--- src/rtl/sat_counter.sv ---
// Saturating counter with synchronous clear; rd optionally shows the value
// including this cycle's increment so a clearing reader never loses it.
module sat_counter #(
    parameter int W = 16
) (
    input  logic         CLK,
    input  logic         RST,
    input  logic         clr,
    input  logic         inc,
    input  logic         byp_rd,
    output logic [W-1:0] rd
);

    logic [W-1:0] cnt;
    logic [W-1:0] cnt_inc;

    assign cnt_inc = (inc && !(&cnt)) ? cnt + W'(1) : cnt;
    assign rd      = byp_rd ? cnt_inc : cnt;

    always_ff @(posedge CLK) begin
        if (RST || clr) begin
            cnt <= '0;
        end else begin
            cnt <= cnt_inc;
        end
    end

endmodule

--- config.mk ---
export PLATFORM = asap7
export DESIGN_NAME = sat_counter
export DESIGN_NICKNAME = d
export VERILOG_FILES = /design/src/rtl/sat_counter.sv
export SDC_FILE = /design/constraint.sdc
export NUM_CORES = 1
export LEC_CHECK = 0
export ABC_AREA = 1
export BUFFER_PORTS_ARGS = -buffer_cell BUFx2_ASAP7_75t_R
export CAP_MARGIN = 10
export CORE_ASPECT_RATIO = 1.25
export CORE_MARGIN = 2.5
export CORE_UTILIZATION = 59
export CORNER = WC
export DETAILED_ROUTE_END_ITERATION = 12
export PLACE_DENSITY_LB_ADDON = 0.25
export SLEW_MARGIN = 20
export SYNTH_ARGS = -nofsm -noshare
export SYNTH_HDL_FRONTEND = slang
export SYNTH_SLANG_ARGS = --single-unit
--- constraint.sdc ---
# times in ps, capacitances in fF
create_clock -name CLK -period 750 [get_ports CLK]
set_input_delay 0 -clock CLK [delete_from_list [all_inputs] [get_ports CLK]]
set_output_delay 0 -clock CLK [all_outputs]
set_load 1 [all_outputs]
==> results of run 1 <==
area by class of cell:
type                            count  area (µm²)
Fill cell                         191        10.2
Inverter                           18       0.802
Timing Repair Buffer               26        1.91
Clock buffer                        3       0.219
Sequential cell                    16        4.67
Multi-Input combinational cell    145        15.1
Tap cell                           48        1.40
cell usage after synthesis (all sizes together):
cell type,n
NAND3,7
INV,18
AOI21,24
OAI21,8
DFFHQN,16
AND2,16
AND4,1
XOR2,9
NOR2,56
BUF,8
OA21,1
NAND2,23
critical path, cell delays in order (launching register included):
cell and delay (ps):
DFFHQNx1 120, NOR2x2 52, NAND2x2 37, NOR2x2 36
AOI21x1 83, BUFx3 85, INVx1 37, NOR2x1 23
NOR2x1 25, AOI21x1 20, BUFx2 36
power breakdown:
group / leakage (nW) / internal (mW) / switching, mW
clock: 2.83 / 0.00324 / 0.00622
sequential: 40.2 / 0.0198 / 0.000171
combinational: 226 / 0.00277 / 0.00378
logic make-up after synthesis:
kind of cell | count (synthesis) | share of synthesized area [%]
simple gates | 103 | 46.1
compound gates | 33 | 18.0
buf+inv | 26 | 7.18
flops | 16 | 21.9
xor+xnor | 9 | 6.84
metrics by stage:
stage | cells | hold slack (ps)
final | 256 | 22.1
after global routing | 256 | 25.1
after CTS | 256 | 20.5
after detailed placement | 248 | 44.3
after global placement | 248 | 41.9
after floorplan | 187 | 18.2
layer usage:
layer	GRT usage (%)	part of all wire, %
M2	7.46	34
M3	8.90	53
M4	2.12	10
M5	0.600	2.1
M6	0	0
M7	0	0
worst max-delay path by stage:
stage	from	endpoint	slack [ps]
2_1_floorplan	cnt[3]	cnt[3]	357
3_3_place_gp	cnt[3]	rd[7]	213
3_5_place_dp	cnt[0]	rd[4]	206
4_1_cts	cnt[3]	rd[7]	125
5_1_grt	cnt[0]	rd[4]	93
6_report	cnt[3]	rd[7]	124
==> flow_summary.toml, run 1 <==
[min_path]
min_path_type = "in2reg"
whs_path_depth = 5
min-delay-start = "inc"
holdPathEnd = "cnt[12]"

[routing]
wl_m3_um = 200
firstDrtPassIters = 2
postRouteAntennaNets = 0
wl_m2_um = 130
route.detailed.drc = 0
drt_iter0_drc = 23
via_count = 1458
routed_wl_um = 378
wl_per_cell_um = 1.48
avgViaCountPerCell = 5.70
m4_length_um = 38

[clock_network]
tritoncts = "built"
cts-hold-fix-buffers = 5
clk_pin_slew_ps = 45
clock_sinks = 16
numCtsBuffers = 3
cts_setup_buffers = 0
insertion_delay_ps = 65
clk_path_buf_depth = 2
cts_resized = 0
cts_root_buffer = "BUFx2"
htree_levels = 1

[die]
fp-row-count = 24
die_area_um2 = 122
fp.coreArea_um2 = 34.3
fp.dieW_um = 10.4
top_level_ports = 21
dieHeight_um = 11.7
initial_core_util_pct = 62.2

[sta]
finalWorstSetupSlack_ps = 124
tns_ps = 0
finClkSkew_ps = 5.44
hold_violations = 0
relSlewSlack_pct = 39.9
tightest_slew_ps = 192
maxSlewViolCount = 0
fin_crit_ps = 626
setup-violations-final = 0
rsz0062_at_grt = "no"
finalCritPeriodShare_pct = 83.4
max_freq_mhz = 1600

[place]
placed_area_um2 = 23.5
gp_congestion = 0.475
place_ws_ps = 206
portBuffers = 20
post-dp-hpwl_um = 304

[layout]
postLayoutCellArea_um2 = 24.1
final_common_cell = "NOR2x1"
nNetsFinal = 215
areaGrowthSynthToFinish_pct = 13.1
drive_gt1_share_pct = 28.8
finish.utilization_pct = 70.3
final_cell_mix = "52 x NOR2x1, 28 x BUFx2, 24 x AOI21x1"
largest_reg_flops = 16
largest-register = "cnt"
antenna_cells = 0
reg.largest.list = "cnt (16)"

[worst_setup_path]
crit_fanout = 14
required_ps = 750
r2r_start = "cnt[0]"
path_class = "reg2out"
critPathLaunchType = "flop"
cp-end-kind = "output port"
r2r_slack_ps = 205
reg2regPathDepth = 8
r2r-end = "cnt[2]"
critical_path_arrival_ps = 626

[global_route]
grtUsageTotal_pct = 3.99
grt_pass1_wl_um = 649
grt_pass1_vias = 1498
grt_max_degree = 23
overflow = 0

[synth]
yosys_warnings = 1
synth_nets = 192
syn_avg_cell_area_um2 = 0.114
yosysSeqAreaShare_pct = 21.9
synth.cell_area_um2 = 21.3
yosys.area.top_type = "DFFHQNx1"
netlist_instances = 187
synth_area_leaders = "DFFHQNx1 22%, NOR2x1 21%, AOI21x1 13%"
yosysUniqueCellTypes = 17
yosysTopAreaCellShare_pct = 21.9
synth_seq_cells = 16

[flow_run]
cap_violations = 0

[power_and_ir_drop]
leakage_nw = 269
power_mw = 0.0363
power_density_nw_per_um2 = 1500
ir_worst_vdd_mv = 0.979

[run_status]
status = "completed"
Power figures use the tool's default switching activity.
==> run 2, diff against run 1 <==
Settings changed: ABC_AREA 1 to 0, CORE_UTILIZATION 59 to 56.
Clock period 750 ps to 660 ps, I/O delays scaled along.
==> flow_summary.toml, run 2 <==
[run_status]
status = "completed"

[place]
post-dp-hpwl_um = 243
gp_congestion = 0.487
place_ws_ps = 175
portBuffers = 20
placed_area_um2 = 18.4

[layout]
finish.utilization_pct = 70.1
postLayoutCellArea_um2 = 19.1
antenna_cells = 0
final_cell_mix = "28 x BUFx2, 16 x DFFHQNx1, 12 x OR3x1"
reg.largest.list = "cnt (16)"
largest_reg_flops = 16
largest-register = "cnt"
areaGrowthSynthToFinish_pct = 14.4
drive_gt1_share_pct = 45.0
nNetsFinal = 155
final_common_cell = "BUFx2"

[synth]
yosysUniqueCellTypes = 27
netlist_instances = 130
yosysSeqAreaShare_pct = 27.9
yosysTopAreaCellShare_pct = 27.9
ys.flop_type = "DFFHQNx1"
synth.cell_area_um2 = 16.7
synth_most_common_cell = "DFFHQNx1"
synth_common_cells = "16 x DFFHQNx1, 12 x OR3x1, 9 x AND2x2, 8 x OR4x1"
synth_seq_cells = 16
synth_area_leaders = "DFFHQNx1 28%, XNOR2x2 6.7%, OR3x1 6.3%"
yosys.area.top_type = "DFFHQNx1"
syn_avg_cell_area_um2 = 0.129
synth_nets = 135
yosys_warnings = 1
synthArstFlopShare_pct = 0

[sta]
finalCritPeriodShare_pct = 86.1
tightest_slew_ps = 127
rsz0062_at_grt = "no"
max_freq_mhz = 1760
setup-violations-final = 0
maxSlewViolCount = 0
relSlewSlack_pct = 60.4
hold_violations = 0
finClkSkew_ps = 5.06
tns_ps = 0
finalWorstSetupSlack_ps = 91.5
fin_crit_ps = 568

[power_and_ir_drop]
ir_worst_vdd_mv = 1.20
pwr-share-clk_pct = 33.2
switching_power_mw = 0.00897
power_density_nw_per_um2 = 2040
seqPwrFrac_pct = 58.6
p_sw_share_pct = 23.1
leakage_nw = 267
p_comb_share_pct = 8.2
p_int_mw = 0.0297
power_mw = 0.0389

[global_route]
grt_pass1_wl_um = 486
grt_pass1_vias = 1069
grtUsageTotal_pct = 3.37
grt_max_degree = 13
overflow = 0

[flow_run]
cap_violations = 0

[routing]
via_count = 1172
avgViaCountPerCell = 6.14
routed_wl_um = 298
firstDrtPassIters = 2
route.detailed.drc = 0
drt_iter0_drc = 34
postRouteAntennaNets = 0
wl_per_cell_um = 1.56

[clock_network]
tritoncts = "built"
numCtsBuffers = 3
cts_root_buffer = "BUFx2"
clock_sinks = 16
htree_levels = 1
clk_pin_slew_ps = 45
cts_setup_buffers = 0
clk_path_buf_depth = 2
insertion_delay_ps = 64

[die]
dieHeight_um = 11.1
fp.dieW_um = 9.89
top_level_ports = 21
fp.coreArea_um2 = 27.3
initial_core_util_pct = 61.3
fp-row-count = 21
die_area_um2 = 110

[worst_setup_path]
path_class = "reg2out"
cp-end-kind = "output port"
crit_slowest_cell = "DFFHQNx1"
cp_common_cell = "OR3x1"
critPathTopFamily = "simple AND/OR/NAND/NOR gates"
cp_cell_sequence = "OR3x1 > NOR2x1 > AO21x1 > OR3x1 > XOR2x2 > BUFx2"
crit_path_max_incr_delay_ps = 127
critPathLaunchType = "flop"
required_ps = 660
path_buf_inv = 1
critical_path_arrival_ps = 568
crit_fanout = 12

[min_path]
min_path_type = "in2reg"
## run 2: cell count changes after synthesis, moves of 6 or more
cell and change:
AND2x2 -7, AOI21x1 -20, INVx1 -11, NAND2x1 -18, NAND3x1 -7, NOR2x1 -45, OR2x2 +6, OR3x1 +12
OR4x1 +8, XNOR2x2 +7
## run 2: per-layer routing
metal,global-route usage (%),routed length [µm]
M7,0,0
M6,0,0
M5,1.07,10
M4,2.64,44
M3,7.04,150
M2,5.67,94
## run 2: logic make-up (layout without fill, tap and decap cells)
| logic type | Yosys count | count (layout) | synth area share, % |
|---|---|---|---|
| AOI/OAI and AO/OA | 24 | 24 | 15.7 |
| xor gates and xnor gates | 14 | 14 | 13.5 |
| buffers and inverters | 17 | 36 | 7.68 |
| DFF | 16 | 16 | 27.9 |
| and+or+nand+nor | 59 | 59 | 35.2 |
## run 2: final timing paths
kind | from | slack, ps | end | cells after the start
max | cnt[0] | 92 | rd[2] | 6
min | clr | 9 | cnt[12] | 4
max reg2reg | cnt[0] | 182 | cnt[14] | 5
min reg2reg | cnt[6] | 106 | cnt[6] | 1
## run 2: area by class of cell
cell class	instances	area, µm²
Fill cell	158	8.14
Multi-Input combinational cell	97	10.8
Sequential cell	16	4.67
Tap cell	42	1.22
Timing Repair Buffer	25	1.82
Inverter	7	0.306
Clock buffer	4	0.335
## run 2: repair_timing
action,in CTS,in global routing
gates resized for setup,0,0
hold buffers,5,0
setup endpoints to repair,0,0
endpoints found under the hold margin,6,0
## run 2: worst reg2reg max path, stage delays in order (launching register included)
cell	delay (ps)
DFFHQNx1	125
OR3x1	100
OR3x1	89
OR4x1	70
XOR2x2	52
AND2x2	28
## run 2: power groups by stage
| stage | sequential [mW] | clock, mW | combinational (mW) |
|---|---|---|---|
| after floorplan | 0.0236 | 0 | 0.00241 |
| after global placement | 0.0238 | 0 | 0.00278 |
| after detailed placement | 0.0238 | 0 | 0.00280 |
| after CTS | 0.0228 | 0.0130 | 0.00321 |
| after global routing | 0.0228 | 0.0138 | 0.00336 |
| final | 0.0228 | 0.0129 | 0.00319 |
## run 2: per-stage QoR
step | hold WS (ps) | std cells
2_1_floorplan | 17.2 | 130
3_3_place_gp | 52.5 | 182
3_5_place_dp | 51.5 | 182
4_1_cts | 7.55 | 191
5_1_grt | 6.19 | 191
6_report | 8.62 | 191
==> run 3, diff against run 2 <==
Settings changed: ABC_CLOCK_PERIOD_IN_PS set to 660, PLACE_DENSITY set to 0.8, PLACE_DENSITY_LB_ADDON 0.25 to not set.
==> flow_summary.toml, run 3 (same netlist as run 2, synthesis figures left out) <==
[clock_network]
clock_sinks = 16
insertion_delay_ps = 64
cts_root_buffer = "BUFx2"
tritoncts = "built"
htree_levels = 1
cts_resized = 0
numCtsBuffers = 3
clk_path_buf_depth = 2
clk_pin_slew_ps = 44

[routing]
routed_wl_um = 292
avgViaCountPerCell = 5.95
wl_per_cell_um = 1.53
drt_iter0_drc = 53
firstDrtPassIters = 2
route.detailed.drc = 0
via_count = 1136
postRouteAntennaNets = 0

[sta]
tns_ps = 0
finalWorstSetupSlack_ps = 89.7
setup-violations-final = 0
maxSlewViolCount = 0
max_freq_mhz = 1750
finClkSkew_ps = 5.41
hold_violations = 0
relSlewSlack_pct = 60.1
rsz0062_at_grt = "no"
finalCritPeriodShare_pct = 86.4
tightest_slew_ps = 128
fin_crit_ps = 570

[power_and_ir_drop]
power_density_nw_per_um2 = 2040
leakage_nw = 267
ir_worst_vdd_mv = 1.17
power_mw = 0.0389

[worst_setup_path]
crit_path_max_incr_delay_ps = 126
critPathLaunchType = "flop"
crit_slowest_cell = "DFFHQNx1"
cp-end-kind = "output port"
crit_fanout = 12
cp_cell_sequence = "OR3x1 > NOR2x1 > AO21x1 > OR3x1 > XOR2x2 > BUFx2"
path_class = "reg2out"
required_ps = 660
critical_path_arrival_ps = 570
cp_common_cell = "OR3x1"

[min_path]
min_path_type = "in2reg"

[die]
die_area_um2 = 110
fp-row-count = 21
dieHeight_um = 11.1
top_level_ports = 21
initial_core_util_pct = 61.3
fp.dieW_um = 9.89
fp.coreArea_um2 = 27.3

[place]
place_ws_ps = 174
post-dp-hpwl_um = 235
gp_congestion = 0.482
portBuffers = 20

[layout]
reg.largest.list = "cnt (16)"
final_cell_mix = "28 x BUFx2, 16 x DFFHQNx1, 12 x OR3x1"
drive_gt1_share_pct = 45.0
largest_reg_flops = 16
finish.utilization_pct = 70.1
nNetsFinal = 155
final_common_cell = "BUFx2"
antenna_cells = 0
largest-register = "cnt"
areaGrowthSynthToFinish_pct = 14.4

[global_route]
grtUsageTotal_pct = 3.25
grt_pass1_wl_um = 485
grt_pass1_vias = 1098
overflow = 0
grt_max_degree = 13

[flow_run]
cap_violations = 0

[run_status]
status = "completed"
## run 3: cell counts in the layout (fill, tap and decap cells not counted)
No cell type changed its count.
## run 3: final cells by class
cell class	instances	area (µm²)
fillers	156	8.14
inverters	7	0.306
clock buffers	4	0.335
flip-flops and latches	16	4.67
repair buffers	25	1.82
well taps	42	1.22
multi-input cells	97	10.8
## run 3: where the power goes
part | switching [mW] | internal [mW] | total, mW
combinational | 0.00162 | 0.00135 | 0.00319
sequential | 0.000219 | 0.0225 | 0.0228
clock | 0.00715 | 0.00579 | 0.0129
## run 3: what timing repair did
| action | in CTS | in global routing |
|---|---|---|
| hold buffers | 4 | 1 |
| setup buffers | 0 | 0 |
| hold endpoints to repair | 5 | 1 |
## run 3: critical path: cells and delay by family (launching register included)
kind | cells | cell delay [ps]
AND/OR/NAND/NOR | 3 | 222
flip-flops | 1 | 126
AO/OA/AOI/OAI | 1 | 76
XOR/XNOR | 1 | 53
buffers and inverters | 1 | 28
## run 3: path summary, 6_finish.rpt
path	start	to	slack, ps	depth (start not counted)
setup / recovery	cnt[0]	rd[4]	90	6
hold / removal	clr	cnt[12]	10	4
setup reg to reg	cnt[0]	cnt[14]	183	5
hold reg to reg	cnt[6]	cnt[6]	103	1
## run 3: per-stage QoR
step	instances	cell area, µm²	hold WS [ps]
2_1_floorplan	130	16.7	17.2
3_3_place_gp	182	18.4	52.6
3_5_place_dp	182	18.4	52.0
4_1_cts	190	19.0	0.360
5_1_grt	191	19.1	7.44
6_report	191	19.1	10.1
## run 3: routing by layer
| metal | part of all wire (%) | vias to the layer above | global-route usage [%] | wire length, µm |
|---|---|---|---|---|
| M1 | - | 477 | - | - |
| M2 | 35 | 606 | 6.24 | 103 |
| M3 | 49 | 43 | 6.54 | 143 |
| M4 | 13 | 10 | 2.38 | 37 |
| M5 | 2.4 | 0 | 0.625 | 7 |
| M6 | 0 | 0 | 0 | 0 |
| M7 | 0 | - | 0 | 0 |
